--- src/rtl/hash_uart_tx.sv ---
// Buffers 128-bit result words in a small FIFO and serialises them MSB byte first
// over a valid/ready byte handshake. Define HASH_UART_TX_HEX_ASCII_EN for hex+CRLF output.
module hash_uart_tx #(
    parameter int unsigned DEPTH  = 4,
    parameter int unsigned DROP_W = 16
) (
    input  logic              clk,
    input  logic              rst_n,
    input  logic              i_valid,
    input  logic [127:0]      i_data,
    output logic [7:0]        tx_data,
    output logic              tx_valid,
    input  logic              tx_ready,
    output logic              o_busy,
    output logic [DROP_W-1:0] o_drop_cnt
);

    localparam int unsigned WORD_W = 128;
    localparam int unsigned PTR_W  = (DEPTH > 1) ? $clog2(DEPTH) : 1;
    localparam int unsigned CNT_W  = PTR_W + 1;
    localparam int unsigned IDX_W  = 6;
`ifdef HASH_UART_TX_HEX_ASCII_EN
    localparam int unsigned SHIFT  = 4;
    localparam logic [IDX_W-1:0] LAST_IDX = IDX_W'(33);
`else
    localparam int unsigned SHIFT  = 8;
    localparam logic [IDX_W-1:0] LAST_IDX = IDX_W'(15);
`endif

    typedef enum logic {
        IDLE,
        SEND
    } state_e;

    state_e              state_q, state_d;
    logic [WORD_W-1:0]   mem [DEPTH];
    logic [PTR_W-1:0]    wr_ptr_q, rd_ptr_q;
    logic [CNT_W-1:0]    count_q, count_d;
    logic [WORD_W-1:0]   shift_q, shift_d;
    logic [IDX_W-1:0]    idx_q, idx_d;
    logic                tx_valid_q, tx_valid_d;
    logic [7:0]          tx_data_q, tx_data_d;
    logic                busy_q, busy_d;
    logic [DROP_W-1:0]   drop_cnt_q;
    logic                pop, push, drop;

`ifdef HASH_UART_TX_HEX_ASCII_EN
    function automatic logic [7:0] hex_char(input logic [3:0] n);
        return (n < 4'd10) ? (8'h30 + {4'h0, n}) : (8'h57 + {4'h0, n});
    endfunction

    // Characters 0..31 come from the top nibble; 32 and 33 are the CR/LF terminator.
    function automatic logic [7:0] byte_of(input logic [WORD_W-1:0] s, input logic [IDX_W-1:0] idx);
        if (idx < IDX_W'(32))       return hex_char(s[WORD_W-1 -: 4]);
        else if (idx == IDX_W'(32)) return 8'h0D;
        else                        return 8'h0A;
    endfunction
`else
    function automatic logic [7:0] byte_of(input logic [WORD_W-1:0] s);
        return s[WORD_W-1 -: 8];
    endfunction
`endif

    // Serialiser: IDLE pops the head; SEND raises tx_valid one cycle later and shifts per transfer.
    always_comb begin
        pop        = 1'b0;
        state_d    = state_q;
        shift_d    = shift_q;
        idx_d      = idx_q;
        tx_valid_d = tx_valid_q;
        case (state_q)
            IDLE: begin
                if (count_q != '0) begin
                    pop     = 1'b1;
                    shift_d = mem[rd_ptr_q];
                    idx_d   = '0;
                    state_d = SEND;
                end
            end
            SEND: begin
                if (!tx_valid_q) begin
                    tx_valid_d = 1'b1;
                end else if (tx_ready) begin
                    if (idx_q == LAST_IDX) begin
                        if (count_q != '0) begin
                            pop     = 1'b1;
                            shift_d = mem[rd_ptr_q];
                            idx_d   = '0;
                        end else begin
                            state_d    = IDLE;
                            tx_valid_d = 1'b0;
                        end
                    end else begin
                        shift_d = shift_q << SHIFT;
                        idx_d   = idx_q + IDX_W'(1);
                    end
                end
            end
            default: state_d = IDLE;
        endcase
`ifdef HASH_UART_TX_HEX_ASCII_EN
        tx_data_d = byte_of(shift_d, idx_d);
`else
        tx_data_d = byte_of(shift_d);
`endif
    end

    // A full FIFO still accepts a push when the head leaves on the same edge.
    always_comb begin
        push    = i_valid && ((count_q != CNT_W'(DEPTH)) || pop);
        drop    = i_valid && (count_q == CNT_W'(DEPTH)) && !pop;
        count_d = count_q + CNT_W'(push) - CNT_W'(pop);
        busy_d  = (state_d == SEND) || (count_d != '0);
    end

    always_ff @(posedge clk) begin
        if (push) begin
            mem[wr_ptr_q] <= i_data;
        end
    end

    always_ff @(posedge clk) begin
        if (!rst_n) begin
            state_q    <= IDLE;
            wr_ptr_q   <= '0;
            rd_ptr_q   <= '0;
            count_q    <= '0;
            shift_q    <= '0;
            idx_q      <= '0;
            tx_valid_q <= 1'b0;
            tx_data_q  <= '0;
            busy_q     <= 1'b0;
            drop_cnt_q <= '0;
        end else begin
            state_q    <= state_d;
            count_q    <= count_d;
            shift_q    <= shift_d;
            idx_q      <= idx_d;
            tx_valid_q <= tx_valid_d;
            tx_data_q  <= tx_data_d;
            busy_q     <= busy_d;
            if (push) wr_ptr_q <= wr_ptr_q + PTR_W'(1);
            if (pop)  rd_ptr_q <= rd_ptr_q + PTR_W'(1);
            if (drop && (drop_cnt_q != '1)) begin
                drop_cnt_q <= drop_cnt_q + DROP_W'(1);
            end
        end
    end

    assign tx_data    = tx_data_q;
    assign tx_valid   = tx_valid_q;
    assign o_busy     = busy_q;
    assign o_drop_cnt = drop_cnt_q;

endmodule
--- config.mk ---
export PLATFORM = asap7
export DESIGN_NAME = hash_uart_tx
export DESIGN_NICKNAME = d
export VERILOG_FILES = /design/src/rtl/hash_uart_tx.sv
export SDC_FILE = /design/constraint.sdc
export NUM_CORES = 1
export LEC_CHECK = 0
export ABC_AREA = 1
export BUFFER_PORTS_ARGS = -buffer_cell BUFx2_ASAP7_75t_R
export CAP_MARGIN = 20
export CORE_MARGIN = 1.5
export CORE_UTILIZATION = 65
export CORNER = BC
export DETAILED_ROUTE_END_ITERATION = 12
export PLACE_DENSITY = 0.86
export REMOVE_ABC_BUFFERS = 1
export SLEW_MARGIN = 10
export SYNTH_ARGS = -nofsm -noshare
export SYNTH_HDL_FRONTEND = slang
export SYNTH_SLANG_ARGS = --single-unit
export TNS_END_PERCENT = 30
--- constraint.sdc ---
# times in ps, capacitances in fF
create_clock -name clk -period 481 [get_ports clk]
set_clock_uncertainty 20 [all_clocks]
set_input_delay 144.3 -clock clk [delete_from_list [all_inputs] [get_ports clk]]
set_output_delay 144.3 -clock clk [all_outputs]
set_load 10 [all_outputs]
==> results of run 1 <==
[per-layer routing]
layer,up-vias,GRT usage [%]
M1,11240,-
M2,16000,28.56
M3,1763,25.49
M4,194,2.130
M5,2,2.795
M6,0,0
M7,-,0
[layout make-up]
cell class,count,area (sq um)
repair buffers,230,20.06
flip-flops and latches,674,196.6
multi-input cells,2312,216.4
fillers,3194,205.8
well taps,238,6.940
inverters,57,2.654
clock buffers,59,15.70
clock inverters,4,0.6707
[final timing paths]
check                                      end           start  depth (start not counted)  slack (ps)
worst max register to register    shift_q[101]            flop                          7          31
worst max-delay path              shift_q[101]            flop                          7          31
worst min-delay path            o_drop_cnt[14]  o_drop_cnt[14]                          1          21
worst min register to register  o_drop_cnt[14]  o_drop_cnt[14]                          1          21
[Yosys cell counts, types with 4 or more instances]
| master | instances |
|---|---|
| AND2x2 | 7 |
| AND3x1 | 9 |
| AO21x1 | 895 |
| AO32x1 | 4 |
| AOI211x1 | 6 |
| AOI21x1 | 24 |
| BUFx2 | 252 |
| BUFx3 | 23 |
| BUFx4f | 10 |
| BUFx5 | 4 |
| DFFHQNx1 | 674 |
| INVx1 | 55 |
| NAND2x1 | 392 |
| NOR2x1 | 420 |
| OA211x2 | 111 |
| OA21x2 | 290 |
| OAI21x1 | 129 |
| XOR2x2 | 9 |
[power by group]
part           switching [mW]  total, mW  internal (mW)
logic                    2.20       4.62           2.42
clock network           0.748       1.67          0.923
registers               0.738       4.69           3.95
[cells by family (layout without fill, tap and decap cells)]
family | Yosys count | in the layout | share of synthesized area, %
flops | 674 | 674 | 44.92
compound gates | 1459 | 1459 | 32.05
fa+ha+maj | 1 | 1 | 0.04666
xor+xnor | 9 | 9 | 0.3299
simple gates | 843 | 843 | 17.01
buf+inv | 347 | 350 | 5.642
[sequential cells by signal, indices dropped and copies added (netlist names), named ones only]
register and flops:
count_q 3, idx_q 6, mem 512, o_busy 1
o_drop_cnt 16, rd_ptr_q 2, shift_q 128, state_q 1
tx_valid 1, wr_ptr_q 2
[stage by stage]
stage | instance area (sq um) | utilization [%]
2_1_floorplan | 415.3 | -
5_1_grt | 459.1 | 69.05
6_report | 459.1 | 69.05
3_5_place_dp | 442.7 | 66.59
3_3_place_gp | 442.7 | 66.59
4_1_cts | 459.1 | 69.05
[worst max-delay path, cell delays in order (launching register included)]
cell      delay, ps
DFFHQNx3         53
BUFx6f           29
BUFx6f           49
AO21x1           55
AO21x1           18
AO21x1           16
OAI21x1           9
OA211x2          24
==> results.sh, run 1 <==
export IMPL_status="complete, but fails checks"
export IMPL_violations="max-slew violations"
export IMPL_power_density_mw_per_mm2=23910
export IMPL_clockBufferDepth=3
export IMPL_slew_violations=75
export IMPL_power_mw=10.98
export IMPL_postCtsSetupBuffers=0
export IMPL_grt_pass1_vias=27440
export IMPL_synth_area_sq_um=437.5
export IMPL_worst_pin_slew_ps=452.2
export IMPL_drc=0
export IMPL_yosys_top_cells_area="DFFHQNx1 45%, AO21x1 18%, NOR2x1 8.4%"
export IMPL_slew_headroom_pct=-41.30
export IMPL_ctsHtreeMaxLevel=2
export IMPL_layout_setup_ws_ps=30.91
export IMPL_core_sq_um=664.8
export IMPL_setup_tns_ps=0
export IMPL_place_congestion=0.5541
export IMPL_min_period_ps=450.1
export IMPL_initial_core_util_pct=65.80
export IMPL_setup_viol=0
export IMPL_drt_iter0_markers=729
export IMPL_power_leakage_nw=274.0
export IMPL_critical_path_required_ps=522
export IMPL_dieArea_sq_um=837.7
export IMPL_drive_above_1_share_pct=21.76
export IMPL_io_buffers=157
export IMPL_fin_cells=3574
export IMPL_synth_seq_cells=674
export IMPL_fin_hold_ws_ps=21.38
export IMPL_die_h_um=28.94
export IMPL_min_path_type="flop to flop"
export IMPL_avgSynthCellArea_sq_um=0.1313
export IMPL_vias=29190
export IMPL_avgRoutedWirePerCell_um=2.412
export IMPL_cts_buffers=35
export IMPL_period_share_pct=93.57
export IMPL_maxCapViolations=0
export IMPL_gr_usage_all_layers_pct=12.14
export IMPL_yosys_area_top_type="DFFHQNx1"
export IMPL_grt_pass1_wl_mm=13.71
export IMPL_grt_ovfl_total=0
export IMPL_viasPerCell=8.168
export IMPL_dp_hpwl_mm=5.129
export IMPL_wl_m3_mm=4.259
export IMPL_cts_tree="done"
export IMPL_ys_warn_count=1
export IMPL_clock_latency_ps=73
export IMPL_worstSetupPathType="flop to flop"
export IMPL_io_pin_count=158
export IMPL_ctsHoldBuffers=0
export IMPL_root_buffer="BUFx8"
export IMPL_fp_dieW_um=28.94
export IMPL_yosysTopAreaCellShare_pct=44.92
export IMPL_final_common_cell="AO21x1"
export IMPL_grt_max_degree=144
export IMPL_ys_seq_area_share_pct=44.92
export IMPL_syn_inst=3333
export IMPL_ys_flop_type="DFFHQNx1"
export IMPL_layout_common_cells="894 x AO21x1, 672 x DFFHQNx1, 420 x NOR2x1"
export IMPL_clock_fmax_mhz=2222
export IMPL_rows=95
export IMPL_num_nets_final=3443
export IMPL_max_vdd_ir_drop_v=0.009582
export IMPL_cts_resized=0
export IMPL_wl_m4_um=948
export IMPL_cp_max_fo=143
export IMPL_synth_distinct_cells=29
export IMPL_diodes=0
export IMPL_first_pass_iters=4
export IMPL_ys_async_sr_fraction_pct=0
export IMPL_cp_start_kind="flop"
export IMPL_finalWirelength_mm=8.620
export IMPL_drt_m2_wl_mm=3.128
export IMPL_ant_nets=0
export IMPL_dpl_cell_count=3511
export IMPL_crit_arrival_ps=491
export IMPL_rsz0062_at_grt="false"
export IMPL_endpoint_kind="flop"
export IMPL_clk_pin_slew_worst_paths_ps=15
export IMPL_cts_sinks=674
export IMPL_area_delta_synth_final_pct=4.929
export IMPL_finalHoldViolCount=0
export IMPL_pre_cts_slack_ps=69.11
Note: power is estimated with default switching activity, not from simulation.
==> run 2: changes to the inputs <==
- CTS_BUF_LIST: default -> BUFx16f_ASAP7_75t_R
==> run 2 against run 1 <==
Effect of this change:
- the run still ends with max-slew violations unresolved
- critical path type unchanged
- worst hold slack is essentially flat
- combinational power is essentially flat
- register-to-register slack lost 4 ps
- sequential cell count is the same
- largest power group unchanged
==> results.sh, run 2 (synthesis gave the netlist of run 1 again) <==
export IMPL_status="complete, but fails checks"
export IMPL_violations="max-slew violations"
export IMPL_regMostFlops="mem"
export IMPL_grt_pass1_wl_mm=13.72
export IMPL_num_nets_final=3443
export IMPL_critical_path_required_ps=510
export IMPL_drc=0
export IMPL_grt_pass1_vias=27420
export IMPL_r2r_cells=7
export IMPL_fin_hold_ws_ps=21.35
export IMPL_fp_dieW_um=28.94
export IMPL_layout_setup_ws_ps=26.42
export IMPL_fin_cells=3574
export IMPL_viasPerCell=8.163
export IMPL_gr_usage_all_layers_pct=12.14
export IMPL_setup_tns_ps=0
export IMPL_r2r_end="shift_q[53]"
export IMPL_clock_fmax_mhz=2200
export IMPL_clk_pin_slew_worst_paths_ps=15
export IMPL_core_sq_um=664.8
export IMPL_endpoint_kind="flop"
export IMPL_crit_arrival_ps=484
export IMPL_area_delta_synth_final_pct=4.516
export IMPL_first_pass_iters=4
export IMPL_min_period_ps=454.6
export IMPL_cts_buffers=35
export IMPL_worstSetupPathType="flop to flop"
export IMPL_drt_m2_wl_mm=3.172
export IMPL_ant_nets=0
export IMPL_avgRoutedWirePerCell_um=2.410
export IMPL_io_pin_count=158
export IMPL_holdPathStages=1
export IMPL_maxCapViolations=0
export IMPL_crit_slowest_cell="AO21x1"
export IMPL_wl_m4_um=935
export IMPL_layout_common_cells="894 x AO21x1, 672 x DFFHQNx1, 420 x NOR2x1"
export IMPL_place_congestion=0.5541
export IMPL_final_common_cell="AO21x1"
export IMPL_dp_hpwl_mm=5.129
export IMPL_clock_latency_ps=64
export IMPL_cpPeakStageDelay_ps=57
export IMPL_die_h_um=28.94
export IMPL_drive_above_1_share_pct=21.67
export IMPL_initial_core_util_pct=65.80
export IMPL_setup_viol=0
export IMPL_ctsHtreeMaxLevel=2
export IMPL_worstPathCellList="BUFx6f, BUFx6f, AO21x1, AO21x1, AO21x1, OAI21x1, OA211x2"
export IMPL_worst_pin_slew_ps=478.8
export IMPL_ctsHoldBuffers=0
export IMPL_wl_m3_mm=4.224
export IMPL_dpl_cell_count=3511
export IMPL_critical_path_most_common_cell="AO21x1"
export IMPL_power_density_mw_per_mm2=23710
export IMPL_min_path_type="flop to flop"
export IMPL_worstHoldStart="o_drop_cnt[14]"
export IMPL_max_vdd_ir_drop_v=0.009549
export IMPL_clockBufferDepth=3
export IMPL_root_buffer="BUFx16f"
export IMPL_power_mw=10.84
export IMPL_finalWirelength_mm=8.615
export IMPL_diodes=0
export IMPL_grt_max_degree=144
export IMPL_io_buffers=157
export IMPL_r2r_slack_ps=26
export IMPL_cp_start_kind="flop"
export IMPL_utilization_pct=68.78
export IMPL_cts_resized=0
export IMPL_largest_reg_flops=512
export IMPL_power_leakage_nw=272.1
export IMPL_slew_headroom_pct=-49.64
export IMPL_rows=95
export IMPL_grt_ovfl_total=0
export IMPL_holdPathEnd="o_drop_cnt[14]"
export IMPL_cts_sinks=674
export IMPL_rsz0062_at_grt="false"
export IMPL_period_share_pct=94.51
export IMPL_cts_tree="done"
export IMPL_vias=29180
export IMPL_pre_cts_slack_ps=69.11
export IMPL_dieArea_sq_um=837.7
export IMPL_drt_iter0_markers=784
export IMPL_fin_area_sq_um=457.3
export IMPL_finalHoldViolCount=0
export IMPL_cp_max_fo=143
export IMPL_placed_area_sq_um=442.7
export IMPL_slew_violations=79
export IMPL_postCtsSetupBuffers=0
==> run 2: cell types whose count changed in the layout (fill, tap and decap cells not counted), sizes merged <==
cell and delta:
BUF -19, INV +19
==> run 2: worst max path at each step <==
stage	from	endpoint	slack, ps	cells past startpoint
6_report	flop	shift_q[53]	26	7
5_1_grt	idx_q[0]	shift_q[49]	100	8
4_1_cts	idx_q[0]	shift_q[101]	126	8
3_5_place_dp	tx_ready	mem[3][45]	69	9
3_3_place_gp	tx_ready	mem[3][126]	72	9
2_1_floorplan	flop	shift_q[100]	-1245	6
==> run 2: area by class of cell <==
| cell class | instances | area [sq um] |
|---|---|---|
| clock buffers | 40 | 12.83 |
| clock inverters | 23 | 1.735 |
| fillers | 3222 | 207.6 |
| inverters | 57 | 2.654 |
| multi-input cells | 2312 | 216.4 |
| flip-flops and latches | 674 | 196.6 |
| well taps | 238 | 6.940 |
| repair buffers | 230 | 20.06 |
==> run 2: worst max-delay path: cells and delay by family, from the launching register on <==
family          cells  cell delay, ps
buf+inv             2              76
flops               1              53
compound gates      5             123
==> run 2: per-layer routing <==
| layer | part of all wire, % | GRT usage [%] | vias to the layer above |
|---|---|---|---|
| M1 | - | - | 11240 |
| M2 | 37 | 28.70 | 15960 |
| M3 | 49 | 25.40 | 1764 |
| M4 | 11 | 2.176 | 212 |
| M5 | 3.3 | 2.738 | 2 |
| M6 | 0 | 0 | 0 |
| M7 | 0 | 0 | - |
==> run 2: where the power goes <==
group	internal (mW)	switching [mW]	leakage, nW
clock	0.779	0.758	14.0
sequential	3.95	0.737	102
combinational	2.41	2.20	156
total	7.14	3.70	272
